--- config.mk ---
export PLATFORM = asap7
export DESIGN_NAME = dev_output_bank
export DESIGN_NICKNAME = d
export VERILOG_FILES = /design/src/rtl/dev_output_pkg.sv /design/src/rtl/dev_output_chan.sv /design/src/rtl/dev_output_bank.sv
export SDC_FILE = /design/constraint.sdc
export NUM_CORES = 1
export LEC_CHECK = 0
export ABC_AREA = 0
export BUFFER_PORTS_ARGS = -buffer_cell BUFx2_ASAP7_75t_R
export CORE_ASPECT_RATIO = 0.75
export CORE_MARGIN = 1
export CORE_UTILIZATION = 50
export CORNER = WC
export CTS_CLUSTER_SIZE = 40
export DETAILED_ROUTE_END_ITERATION = 8
export HOLD_SLACK_MARGIN = 10.0
export PLACE_DENSITY = 0.76
export SLEW_MARGIN = 10
export SYNTH_ARGS = -nofsm -noshare
export SYNTH_HDL_FRONTEND = slang
export SYNTH_HIERARCHICAL = 1
export SYNTH_MINIMUM_KEEP_SIZE = 0
export SYNTH_SLANG_ARGS = --single-unit
--- constraint.sdc ---
# times in ps, capacitances in fF
create_clock -name clk -period 1180 [get_ports clk]
set_input_delay 118 -clock clk [delete_from_list [all_inputs] [get_ports clk]]
set_output_delay 118 -clock clk [all_outputs]
set_load 1 [all_outputs]
--- src/rtl/dev_output_pkg.sv ---
// dev_output_pkg: register map offsets and the byte-lane merge helper
// shared by the output bank and its channels.
package dev_output_pkg;

  // DATA[i] sits at DATA_BASE + i; the control registers follow the NCH
  // data words, so MODE_IDX = NCH + MODE_OFS and so on.
  localparam int DATA_BASE  = 0;
  localparam int MODE_OFS   = 0;
  localparam int PULSE_OFS  = 1;
  localparam int STATUS_OFS = 2;
  localparam int COMMIT_OFS = 3;

  // Widest bus the merge helper handles; callers zero-extend into it and
  // truncate the result back to their own width with a size cast.
  localparam int MERGE_W = 256;

  // Replace only the bytes whose enable bit is set.
  function automatic logic [MERGE_W-1:0] merge(input logic [MERGE_W-1:0]   old_v,
                                               input logic [MERGE_W-1:0]   new_v,
                                               input logic [MERGE_W/8-1:0] be);
    logic [MERGE_W-1:0] r;
    r = old_v;
    for (int b = 0; b < MERGE_W/8; b++) begin
      if (be[b]) r[b*8 +: 8] = new_v[b*8 +: 8];
    end
    return r;
  endfunction

endpackage

--- src/rtl/dev_output_chan.sv ---
// dev_output_chan: one output channel -- live register, pulse counter and
// busy flag. With DEV_OUTPUT_SHADOW_EN defined, writes land in a shadow
// register that is copied to the live output on commit.
module dev_output_chan
  import dev_output_pkg::*;
#(
  parameter int DATA_W  = 32,
  parameter int PULSE_W = 16
) (
  input  logic                clk,
  input  logic                reset,
  input  logic                wr,
  input  logic                commit,
  input  logic [DATA_W/8-1:0] be,
  input  logic [DATA_W-1:0]   data,
  input  logic                mode,
  input  logic [PULSE_W-1:0]  pulse_len,
  output logic [DATA_W-1:0]   live,
  output logic [DATA_W-1:0]   rd_val,
  output logic                busy
);

  logic [DATA_W-1:0]  live_q;
  logic [PULSE_W-1:0] cnt_q;
  logic               busy_q;
  logic               load;
  logic               expire;
  logic [DATA_W-1:0]  merged;

`ifdef DEV_OUTPUT_SHADOW_EN
  logic [DATA_W-1:0] shadow_q;

  assign merged = DATA_W'(merge(MERGE_W'(shadow_q), MERGE_W'(data), (MERGE_W/8)'(be)));
  // Commit starts a pulse only when there is something non-zero to show.
  assign load   = commit && mode && (pulse_len != '0) && (shadow_q != '0);
  assign rd_val = shadow_q;

  // Shadow register collects byte-enabled writes until the next commit.
  always_ff @(posedge clk or posedge reset) begin
    if (reset)   shadow_q <= '0;
    else if (wr) shadow_q <= merged;
  end

  // Live output follows the shadow on commit; expiry clears only the live copy.
  always_ff @(posedge clk or posedge reset) begin
    if (reset)       live_q <= '0;
    else if (commit) live_q <= shadow_q;
    else if (expire) live_q <= '0;
  end
`else
  logic unused_commit;

  assign unused_commit = commit;
  assign merged = DATA_W'(merge(MERGE_W'(live_q), MERGE_W'(data), (MERGE_W/8)'(be)));
  // Any DATA write in pulse mode (even with no byte lanes enabled) retriggers.
  assign load   = wr && mode && (pulse_len != '0);
  assign rd_val = live_q;

  // Live output takes writes directly; a write beats a same-edge expiry.
  always_ff @(posedge clk or posedge reset) begin
    if (reset)       live_q <= '0;
    else if (wr)     live_q <= merged;
    else if (expire) live_q <= '0;
  end
`endif

  // The count was loaded with PULSE_LEN, so reaching 1->0 ends the pulse
  // after exactly PULSE_LEN cycles of non-zero output.
  assign expire = busy_q && mode && (cnt_q == PULSE_W'(1)) && !load;

  // Pulse counter: reload on a fresh pulse, stop if the channel leaves
  // pulse mode, otherwise count down to expiry.
  always_ff @(posedge clk or posedge reset) begin
    if (reset) begin
      cnt_q  <= '0;
      busy_q <= 1'b0;
    end else if (load) begin
      cnt_q  <= pulse_len;
      busy_q <= 1'b1;
    end else if (busy_q) begin
      if (!mode || expire) begin
        cnt_q  <= '0;
        busy_q <= 1'b0;
      end else begin
        cnt_q  <= cnt_q - 1'b1;
      end
    end
  end

  assign live = live_q;
  assign busy = busy_q;

endmodule

--- src/rtl/dev_output_bank.sv ---
// dev_output_bank: memory-mapped bank of NCH output channels with hold and
// pulse modes. Optional double buffering via DEV_OUTPUT_SHADOW_EN.
module dev_output_bank
  import dev_output_pkg::*;
#(
  parameter int DATA_W  = 32,
  parameter int NCH     = 4,
  parameter int ADDR_W  = 4,
  parameter int PULSE_W = 16
) (
  input  logic                  clk,
  input  logic                  reset,
  input  logic [ADDR_W-1:0]     add,
  input  logic                  write_en,
  input  logic [DATA_W/8-1:0]   byte_en,
  input  logic [DATA_W-1:0]     data_in,
  output logic [DATA_W-1:0]     rd_data,
  output logic [NCH*DATA_W-1:0] dev_out,
  output logic [NCH-1:0]        busy
);

  localparam int MODE_IDX   = DATA_BASE + NCH + MODE_OFS;
  localparam int PULSE_IDX  = DATA_BASE + NCH + PULSE_OFS;
  localparam int STATUS_IDX = DATA_BASE + NCH + STATUS_OFS;
  localparam int COMMIT_IDX = DATA_BASE + NCH + COMMIT_OFS;

  logic [31:0]        add_idx;
  logic [NCH-1:0]     mode_q;
  logic [PULSE_W-1:0] pulse_len_q;
  logic [NCH-1:0]     busy_w;
  logic               commit;
  logic [DATA_W-1:0]  chan_rd [NCH];

  assign add_idx = 32'(add);

`ifdef DEV_OUTPUT_SHADOW_EN
  assign commit = write_en && (add_idx == 32'(COMMIT_IDX));
`else
  assign commit = 1'b0;
`endif

  // Control registers: channel mode bits and the pulse length for new loads.
  always_ff @(posedge clk or posedge reset) begin
    if (reset) begin
      mode_q      <= '0;
      pulse_len_q <= '0;
    end else if (write_en) begin
      if (add_idx == 32'(MODE_IDX))
        mode_q <= NCH'(merge(MERGE_W'(mode_q), MERGE_W'(data_in), (MERGE_W/8)'(byte_en)));
      if (add_idx == 32'(PULSE_IDX))
        pulse_len_q <= PULSE_W'(merge(MERGE_W'(pulse_len_q), MERGE_W'(data_in),
                                      (MERGE_W/8)'(byte_en)));
    end
  end

  genvar i;
  generate
    for (i = 0; i < NCH; i++) begin : g_chan
      dev_output_chan #(
        .DATA_W  (DATA_W),
        .PULSE_W (PULSE_W)
      ) u_chan (
        .clk       (clk),
        .reset     (reset),
        .wr        (write_en && (add_idx == 32'(DATA_BASE + i))),
        .commit    (commit),
        .be        (byte_en),
        .data      (data_in),
        .mode      (mode_q[i]),
        .pulse_len (pulse_len_q),
        .live      (dev_out[i*DATA_W +: DATA_W]),
        .rd_val    (chan_rd[i]),
        .busy      (busy_w[i])
      );
    end
  endgenerate

  // Combinational read mux; COMMIT and unmapped indices read as zero.
  always_comb begin
    rd_data = '0;
    for (int c = 0; c < NCH; c++) begin
      if (add_idx == 32'(DATA_BASE + c)) rd_data = chan_rd[c];
    end
    if (add_idx == 32'(MODE_IDX))   rd_data = DATA_W'(mode_q);
    if (add_idx == 32'(PULSE_IDX))  rd_data = DATA_W'(pulse_len_q);
    if (add_idx == 32'(STATUS_IDX)) rd_data = DATA_W'(busy_w);
  end

  assign busy = busy_w;

endmodule

==> flow_summary.yaml, run 1 <==
logic_synthesis:
  synth_top_area_share_pct: 42.1
  synth_cells: 1457
  yosysSeqAreaShare_pct: 42.1
  yosys_most_used_dff: "DFFASRHQNx1"
  synth.most_common_cell: "BUFx2"
  ys_top_cells_by_area: "DFFASRHQNx1 (42%), BUFx2 (11%), AO32x1 (8.4%)"
  yosys_register_bits: 216
  synth_area_leader_cell: "DFFASRHQNx1"
  synthTopCellsByCount: "BUFx2 (298), INVx1 (223), DFFASRHQNx1 (216), AO32x1 (140), AND2x2 (109)"
  postSynth.asyncResetShare_pct: 100
  syn_area_um2: 195
  yosys_warnings: 36
  synth_cell_types: 34
  syn_area_per_cell_um2: 0.134
timing:
  hold_slack_ps: 39.6
  tns_ps: 0
  hold_violations: 0
  finalCritPeriodShare_pct: 59.1
  min_period_ps: 697
  fin_skew_ps: 11.8
  rsz0062_at_grt: "no"
  tightest_slew_ps: 232
  drv_slew: 0
  fmaxAchievable_mhz: 1440
  setup_viol: 0
  maxSlewHeadroom_pct: 27.6
cts:
  cts_tree: "built"
  clk_latency_ps: 120
  postCtsSetupBuffers: 0
  cts_max_path_buffers: 3
  cts_root_buf: "BUFx8"
  cts_hold_repair.buffers: 0
  h-tree-depth: 1
  path_clk_slew_ps: 26
  cts_made_buffers: 14
  clock_sinks: 216
  cts.repair.resized: 0
power:
  ir_drop_mv: 1.23
  p_switching_uw: 230
  p_sw_share_pct: 36.3
  power.density_nw_per_um2: 3080
  p_comb_share_pct: 39.9
  power_frac_clock_pct: 21.1
  p_int_uw: 401
  leakagePower_nw: 1990
  seq_power_share_pct: 39.1
final_layout:
  filler_cell_count: 1873
  num_antenna_cells: 0
  syn2layout_area_growth_pct: 5.78
  fin_nets: 1634
  layout-drive-gt1-share_pct: 30.7
grt:
  grt.total_usage_pct: 12.9
  grt_start_max_net_pins: 37
  grt_pass1_wl_um: 7630
  grt_overflow: 0
  grt_pass1_vias: 12641
drt:
  m4_length_um: 1130
  drt_iter0_drc: 680
  drt-total-wl_um: 5240
  drt-pass1-iter-count: 4
  wl_per_cell_um: 3.04
  vias_per_cell: 8.79
  wl_m3_um: 2340
  vias: 15128
  ant_nets: 0
  drc_errors: 0
  maxUsedRoutingLayer: "M6"
  drt-m2-wl_um: 1610
setup_path:
  r2r_end: "g_chan[1].u_chan/cnt_q[7]"
  cp.required_ps: 1261
  cp.arrival_ps: 778
  path_max_fanout: 34
  r2r-start: "pulse_len_q[9]"
  path_class: "in2reg"
  end_kind: "flop"
  critical_path.startpoint_type: "input pin"
  cpPeakStageDelay_ps: 127
  cp_slowest_cell: "AND2x2"
  r2r_setup_slack_ps: 631
  cp_cell_sequence: "BUFx2 > INVx2 > AND3x1 > AND2x2 > INVx1 > OAI21x1 > AO32x1"
  worstRegToRegCells: 6
flow_run:
  maxCapViolCount: 0
floorplanning:
  start_util_pct: 51.1
  die_w_um: 24.8
  io-pin-count: 207
  die_area_um2: 473
  row_count: 62
  die_height_um: 19.1
  core_um2: 381
place:
  portBuffers: 206
  gp_congestion: 0.632
  dp_hpwl_um: 3770
min_path:
  holdCritPathClass: "in2reg"
  holdPathEnd: "g_chan[3].u_chan/live[21]"
  holdCritStartpoint: "data_in[21]"
  min_path_cells: 2
status:
  status: "finished, final reports clean"
## worst max path at each step
stage,startpoint,endpoint,depth (start not counted)
global placement,add[1],g_chan[0].u_chan/live[7],7
detailed placement,add[1],g_chan[0].u_chan/live[0],7
finish,add[1],g_chan[0].u_chan/live[20],7
CTS,add[1],g_chan[0].u_chan/live[4],7
floorplan,add[3],g_chan[0].u_chan/cnt_q[10],10
global route,add[1],g_chan[0].u_chan/live[20],7
## routing by layer
layer  up-vias  GRT usage [%]
M6           0              0
M7           -              0
M5           4           2.04
M4         227           5.74
M1        4979              -
M2        8115           31.8
M3        1803           24.0
## flip-flops by register name, indices dropped and copies added (netlist names)
signal / cells
g_chan.u_chan/live: 128
g_chan.u_chan/busy: 4
pulse_len_q: 16
mode_q: 4
g_chan.u_chan/cnt_q: 64
## final cells by class
type	instances	area, µm²	share of cell area (%)
multi-input cells	702	79.5	38.6
clock inverters	5	0.933	0.453
repair buffers	216	15.7	7.65
clock buffers	18	4.83	2.34
flip-flops and latches	216	81.9	39.8
tie cells	216	9.45	4.59
well taps	124	3.62	1.76
inverters	225	9.94	4.83
## metrics by stage
| step | area (µm²) | power (mW) | utilization, % | setup WS [ps] | cells |
|---|---|---|---|---|---|
| CTS | 206 | 0.630 | 54.1 | 505 | 1722 |
| global placement | 200 | 0.495 | 52.6 | 400 | 1699 |
| finish | 206 | 0.633 | 54.1 | 483 | 1722 |
| floorplan | 204 | 0.477 | - | 620 | 1667 |
| detailed placement | 200 | 0.498 | 52.6 | 386 | 1699 |
| global route | 206 | 0.652 | 54.1 | 476 | 1722 |
## logic make-up (layout without fill, tap and decap cells)
| logic type | Yosys count | in the layout | synth area share [%] |
|---|---|---|---|
| xor gates and xnor gates | 32 | 32 | 2.64 |
| buffers and inverters | 533 | 464 | 17.0 |
| DFF | 216 | 216 | 42.1 |
| other | 6 | 216 | 0.135 |
| and+or+nand+nor | 290 | 290 | 14.4 |
| AOI/OAI and AO/OA | 380 | 380 | 23.8 |
## cells in the final DEF, fill, tap and decap left out, drive strengths merged
cell / count
AOI211: 4
CKINVDC: 2
AO32: 140
AO31: 4
OA211: 24
OR5: 11
AO221: 56
AND3: 52
DFFASRHQN: 216
AO222: 20
INV: 228
NOR2: 28
AO21: 52
XNOR2: 32
OAI22: 4
BUF: 234
OR3: 4
TIEHI: 216
NAND2: 34
AND4: 24
OR4: 8
OA21: 35
AO22: 21
OAI21: 20
AND2: 113
AND5: 16
## critical path, delay by kind of cell
kind	cells	cell delay [ps]
AO/OA/AOI/OAI	2	131
buffers and inverters	3	273
AND/OR/NAND/NOR	2	243
## power groups by stage
| stage | Sequential (mW) | Clock, mW | Combinational [mW] |
|---|---|---|---|
| floorplan | 0.243 | 0 | 0.234 |
| detailed placement | 0.249 | 0 | 0.250 |
| global route | 0.251 | 0.139 | 0.263 |
| CTS | 0.247 | 0.133 | 0.250 |
| global placement | 0.249 | 0 | 0.246 |
| finish | 0.247 | 0.133 | 0.253 |
Power figures use the tool's default switching activity.
==> run 2: changes to the inputs <==
clock period = 655 ps   (was 1180 ps; I/O delays follow)
==> run 2 against run 1 <==
- sequential cell count unchanged
- die area unchanged
- worst setup slack worse by 390 ps
- clock skew down 1.2 ps
- largest cell class unchanged
- design area up 1.0%
- utilization up 0.54 points
- non-clock buffer count up 43
- highest routed layer unchanged
- register-to-register slack worse by 510 ps
- sequential share of layout area down 0.40 points
==> flow_summary.yaml, run 2 (synthesis gave the netlist of run 1 again) <==
status:
  status: "finished, final reports clean"
setup_path:
  cp.required_ps: 590
  critical_path.startpoint_type: "input pin"
  r2r-start: "pulse_len_q[7]"
  path_max_fanout: 19
  path_class: "in2out"
  cpMostUsedCell: "BUFx2"
  r2r_end: "g_chan[1].u_chan/cnt_q[7]"
  r2r_setup_slack_ps: 116
  cp_cell_sequence: "BUFx2 > INVx2 > BUFx2 > AND2x2 > AO22x1 > AO222x2 > BUFx2"
  end_kind: "output port"
  cp_slowest_cell: "BUFx2"
  cpPeakStageDelay_ps: 86
  cp.arrival_ps: 499
  worstRegToRegCells: 6
cts:
  path_clk_slew_ps: 27
  cts_root_buf: "BUFx8"
  h-tree-depth: 1
  cts_made_buffers: 13
  cts_tree: "built"
  clk_latency_ps: 116
  cts_max_path_buffers: 3
  postCtsSetupBuffers: 0
  clock_sinks: 216
  cts.repair.resized: 0
final_layout:
  fin_nets: 1676
  final_cell_mix: "BUFx2 (257), INVx1 (218), DFFASRHQNx1 (216), TIEHIx1 (216), AO32x1 (140)"
  layout_commonest_cell: "BUFx2"
  largest_reg_flops: 128
  layout-drive-gt1-share_pct: 32.4
  num_antenna_cells: 0
  syn2layout_area_growth_pct: 6.85
min_path:
  holdPathEnd: "g_chan[0].u_chan/live[23]"
  holdCritStartpoint: "data_in[23]"
  min_path_cells: 3
  holdCritPathClass: "in2reg"
power:
  p_sw_share_pct: 36.2
  ir_drop_mv: 2.29
  p_comb_share_pct: 40.8
  power.density_nw_per_um2: 5390
  power_frac_clock_pct: 19.4
  seq_power_share_pct: 39.8
  leakagePower_nw: 2020
  p_switching_uw: 406
  p_int_uw: 712
floorplanning:
  die_area_um2: 473
  start_util_pct: 51.1
  io-pin-count: 207
  row_count: 62
  die_w_um: 24.8
  die_height_um: 19.1
  core_um2: 381
timing:
  fin_ws_ps: 90.9
  min_period_ps: 564
  rsz0062_at_grt: "no"
  finalCritPeriodShare_pct: 86.1
  fin_skew_ps: 10.6
  tightest_slew_ps: 238
  hold_violations: 0
  maxSlewHeadroom_pct: 25.7
  fmaxAchievable_mhz: 1770
  drv_slew: 0
  tns_ps: 0
  setup_viol: 0
grt:
  grt_pass1_wl_um: 7850
  m4_usage_pct: 5.10
  grt.total_usage_pct: 13.3
  grt_pass1_vias: 13116
  grt_start_max_net_pins: 41
  grt_overflow: 0
  use_m2_pct: 32.5
  grt_util_m3_pct: 25.0
  gr-max-usage-layer: "M2"
drt:
  wl_per_cell_um: 3.05
  vias_per_cell: 8.80
  drt-pass1-iter-count: 5
  vias: 15500
  drt-total-wl_um: 5370
  ant_nets: 0
  drt_iter0_drc: 632
  drc_errors: 0
place:
  place_ws_ps: 103
  portBuffers: 206
  gp_congestion: 0.619
  dp_hpwl_um: 3900
flow_run:
  maxCapViolCount: 0
run 2: cell count changes in the layout (fill, tap and decap cells not counted):
cell          before  now
INVx3              1    2
INVx5              1    0
BUFx2            217  257
CKINVDCx5p33       1    0
CKINVDCx8          1    0
BUFx16f           12   10
BUFx3              0    3
BUFx10             1    2
run 2: worst max path at each step:
stage,cells past startpoint,startpoint,endpoint,slack [ps]
final,7,add[1],rd_data[8],91
after global routing,7,add[1],rd_data[11],91
after CTS,7,add[1],rd_data[11],108
after detailed placement,8,add[1],g_chan[1].u_chan/cnt_q[10],103
after global placement,8,add[1],g_chan[1].u_chan/cnt_q[10],109
after floorplan,10,add[3],g_chan[0].u_chan/cnt_q[10],148
run 2: power groups by stage:
stage | Sequential [mW] | Combinational [mW] | Clock [mW]
after CTS | 0.444 | 0.453 | 0.216
after global placement | 0.447 | 0.442 | 0
after global routing | 0.451 | 0.477 | 0.225
final | 0.446 | 0.457 | 0.217
after floorplan | 0.437 | 0.421 | 0
after detailed placement | 0.448 | 0.449 | 0
run 2: per-layer routing:
metal	routed length, µm	up-vias
M6	3	0
M4	1150	221
M1	-	5061
M5	197	4
M2	1600	8227
M7	0	-
M3	2420	1987
run 2: repair_timing:
item	CTS	global route
endpoints found under the setup margin	0	0
hold buffers	33	0
endpoints found under the hold margin	166	0
run 2: through the flow:
step | util, % | power (mW) | std cells | hold slack, ps | cell area, µm²
CTS | 54.6 | 1.11 | 1762 | 15.8 | 208
detailed placement | 52.8 | 0.897 | 1709 | 88.6 | 201
finish | 54.6 | 1.12 | 1762 | 13.6 | 208
floorplan | - | 0.858 | 1667 | 80.3 | 204
global placement | 52.8 | 0.889 | 1709 | 87.5 | 201
global route | 54.6 | 1.15 | 1762 | 14.5 | 208
run 2: worst max-delay path, delay by kind of cell:
family                 cells  cell delay (ps)
and+or+nand+nor            1               65
AOI/OAI and AO/OA          2              115
buffers and inverters      4              242
run 2: cell type report:
class / instances / area [µm²]
Clock buffer: 17 / 4.39
Clock inverter: 3 / 0.262
Fill cell: 1885 / 173
Inverter: 225 / 9.94
Multi-Input combinational cell: 702 / 79.5
Sequential cell: 216 / 81.9
Tap cell: 124 / 3.62
Tie cell: 216 / 9.45
Timing Repair Buffer: 259 / 18.9
==> run 3: changes to the inputs <==
CTS_BUF_LIST = BUFx8_ASAP7_75t_R   (was default)
==> run 3 against run 2 <==
- via count up 0.55%
- sequential share of layout area is 0.38 points lower
- combinational power about the same
- critical path type unchanged
- critical endpoint is now rd_data[11]
==> flow_summary.yaml, run 3 (synthesis gave the netlist of run 1 again) <==
timing:
  setup_viol: 0
  fin_ws_ps: 91.8
  finalCritPeriodShare_pct: 86.0
  tns_ps: 0
  fmaxAchievable_mhz: 1780
  hold_violations: 0
  min_period_ps: 563
  maxSlewHeadroom_pct: 26.6
  drv_slew: 0
  fin_skew_ps: 7.69
  rsz0062_at_grt: "no"
  tightest_slew_ps: 235
power:
  leakagePower_nw: 2040
  p_int_uw: 737
  p_sw_share_pct: 35.8
  seq_power_share_pct: 38.7
  p_comb_share_pct: 39.7
  power.density_nw_per_um2: 5480
  ir_drop_mv: 2.08
  p_switching_uw: 412
  power_frac_clock_pct: 21.5
cts:
  cts_hold_repair.buffers: 33
  cts_made_buffers: 26
  clk_latency_ps: 121
  h-tree-depth: 1
  cts_root_buf: "BUFx8"
  cts_tree: "built"
  postCtsSetupBuffers: 0
  clock_sinks: 216
  cts_max_path_buffers: 3
  path_clk_slew_ps: 23
  cts.repair.resized: 0
setup_path:
  path_max_fanout: 19
  cpMostUsedCell: "BUFx2"
  cp.required_ps: 590
  r2r_setup_slack_ps: 115
  cp.arrival_ps: 498
  cp_slowest_cell: "BUFx2"
  r2r-start: "pulse_len_q[7]"
  cp_cell_sequence: "BUFx2 > INVx2 > BUFx2 > AND2x2 > AO22x1 > AO222x2 > BUFx2"
  end_kind: "output port"
  path_class: "in2out"
  crit_buf_inv: 4
  worstRegToRegCells: 6
  cpPeakStageDelay_ps: 83
  setup.worst_path.start: "add[1]"
  critical_path.startpoint_type: "input pin"
  path_delay_family: "buffers and inverters"
  r2r_end: "g_chan[3].u_chan/cnt_q[7]"
drt:
  m4_length_um: 1180
  wl_m3_um: 2410
  drt-m2-wl_um: 1590
  drt_iter0_drc: 530
  drc_errors: 0
  drt-total-wl_um: 5410
  wl_per_cell_um: 3.02
  drt-pass1-iter-count: 5
  ant_nets: 0
  vias: 15586
  vias_per_cell: 8.70
grt:
  grt_start_max_net_pins: 41
  grt_overflow: 0
  grt_pass1_wl_um: 7910
  grt.total_usage_pct: 13.3
  grt_pass1_vias: 13271
min_path:
  holdCritPathClass: "in2reg"
  holdCritStartpoint: "data_in[26]"
  min_path_cells: 3
  holdPathEnd: "g_chan[2].u_chan/live[26]"
place:
  portBuffers: 206
  dp_hpwl_um: 3900
  post-place-cells: 1709
  gp_congestion: 0.619
  place_ws_ps: 103
final_layout:
  layout_commonest_cell: "BUFx2"
  filler_cell_count: 1909
  regArea_um2: 81.9
  largest_reg_flops: 128
  multi_input_area_um2: 79.5
  num_antenna_cells: 0
  syn2layout_area_growth_pct: 7.90
  fin_nets: 1692
  layout-drive-gt1-share_pct: 33.0
  final_cell_mix: "BUFx2 (259), INVx1 (227), DFFASRHQNx1 (216), TIEHIx1 (216), AO32x1 (140)"
  finalNonFillerCells: 1792
floorplanning:
  die_height_um: 19.1
  io-pin-count: 207
  core_um2: 381
  die_area_um2: 473
  die_w_um: 24.8
  row_count: 62
  start_util_pct: 51.1
status:
  status: "finished, final reports clean"
flow_run:
  maxCapViolCount: 0
==> run 3: changes by cell type in the layout (fill, tap and decap cells not counted) <==
cell     change
BUFx10       -2
BUFx16f     -10
BUFx2        +2
BUFx8       +29
INVx1        +9
INVx2        +4
INVx3        -1
INVx6        -1
==> run 3: stage by stage <==
stage                     hold slack [ps]  instance area [µm²]  total power [mW]  utilization (%)
after floorplan                      80.3                  204             0.858                -
after global placement               87.5                  201             0.889             52.8
after detailed placement             88.6                  201             0.897             52.8
after CTS                            10.2                  210              1.14             55.1
after global routing                 10.2                  210              1.19             55.2
final                                14.3                  210              1.15             55.2
==> run 3: cell type report <==
type                    count  area share, %
flip-flops and latches    216           39.0
multi-input cells         702           37.9
repair buffers            262           9.12
inverters                 225           4.74
tie cells                 216           4.50
clock buffers              33           2.75
well taps                 124           1.72
clock inverters            14          0.333
==> run 3: worst max path at each step <==
stage,slack [ps],end,cells after the start
after floorplan,148,g_chan[0].u_chan/cnt_q[10],10
after global placement,109,g_chan[1].u_chan/cnt_q[10],8
after detailed placement,103,g_chan[1].u_chan/cnt_q[10],8
after CTS,102,rd_data[0],6
after global routing,86,rd_data[0],6
final,92,rd_data[11],7
==> run 3: power groups by stage <==
| stage | clock network [mW] | registers, mW | logic (mW) |
|---|---|---|---|
| finish | 0.248 | 0.446 | 0.457 |
| global route | 0.258 | 0.451 | 0.477 |
| CTS | 0.247 | 0.444 | 0.453 |
| detailed placement | 0 | 0.448 | 0.449 |
| global placement | 0 | 0.447 | 0.442 |
| floorplan | 0 | 0.437 | 0.421 |
==> run 3: worst min-delay path: cells and delay by family <==
| kind | cells | cell delay [ps] |
|---|---|---|
| AO/OA/AOI/OAI | 1 | 36 |
| buffers and inverters | 2 | 55 |
==> run 3: routing by layer <==
metal	vias to the layer above	global-route usage (%)	part of all wire, %
M1	5107	-	-
M2	8181	32.6	29
M3	2051	25.0	45
M4	239	5.30	22
M5	8	2.98	4.1
M6	0	0	0.074
M7	-	0	0
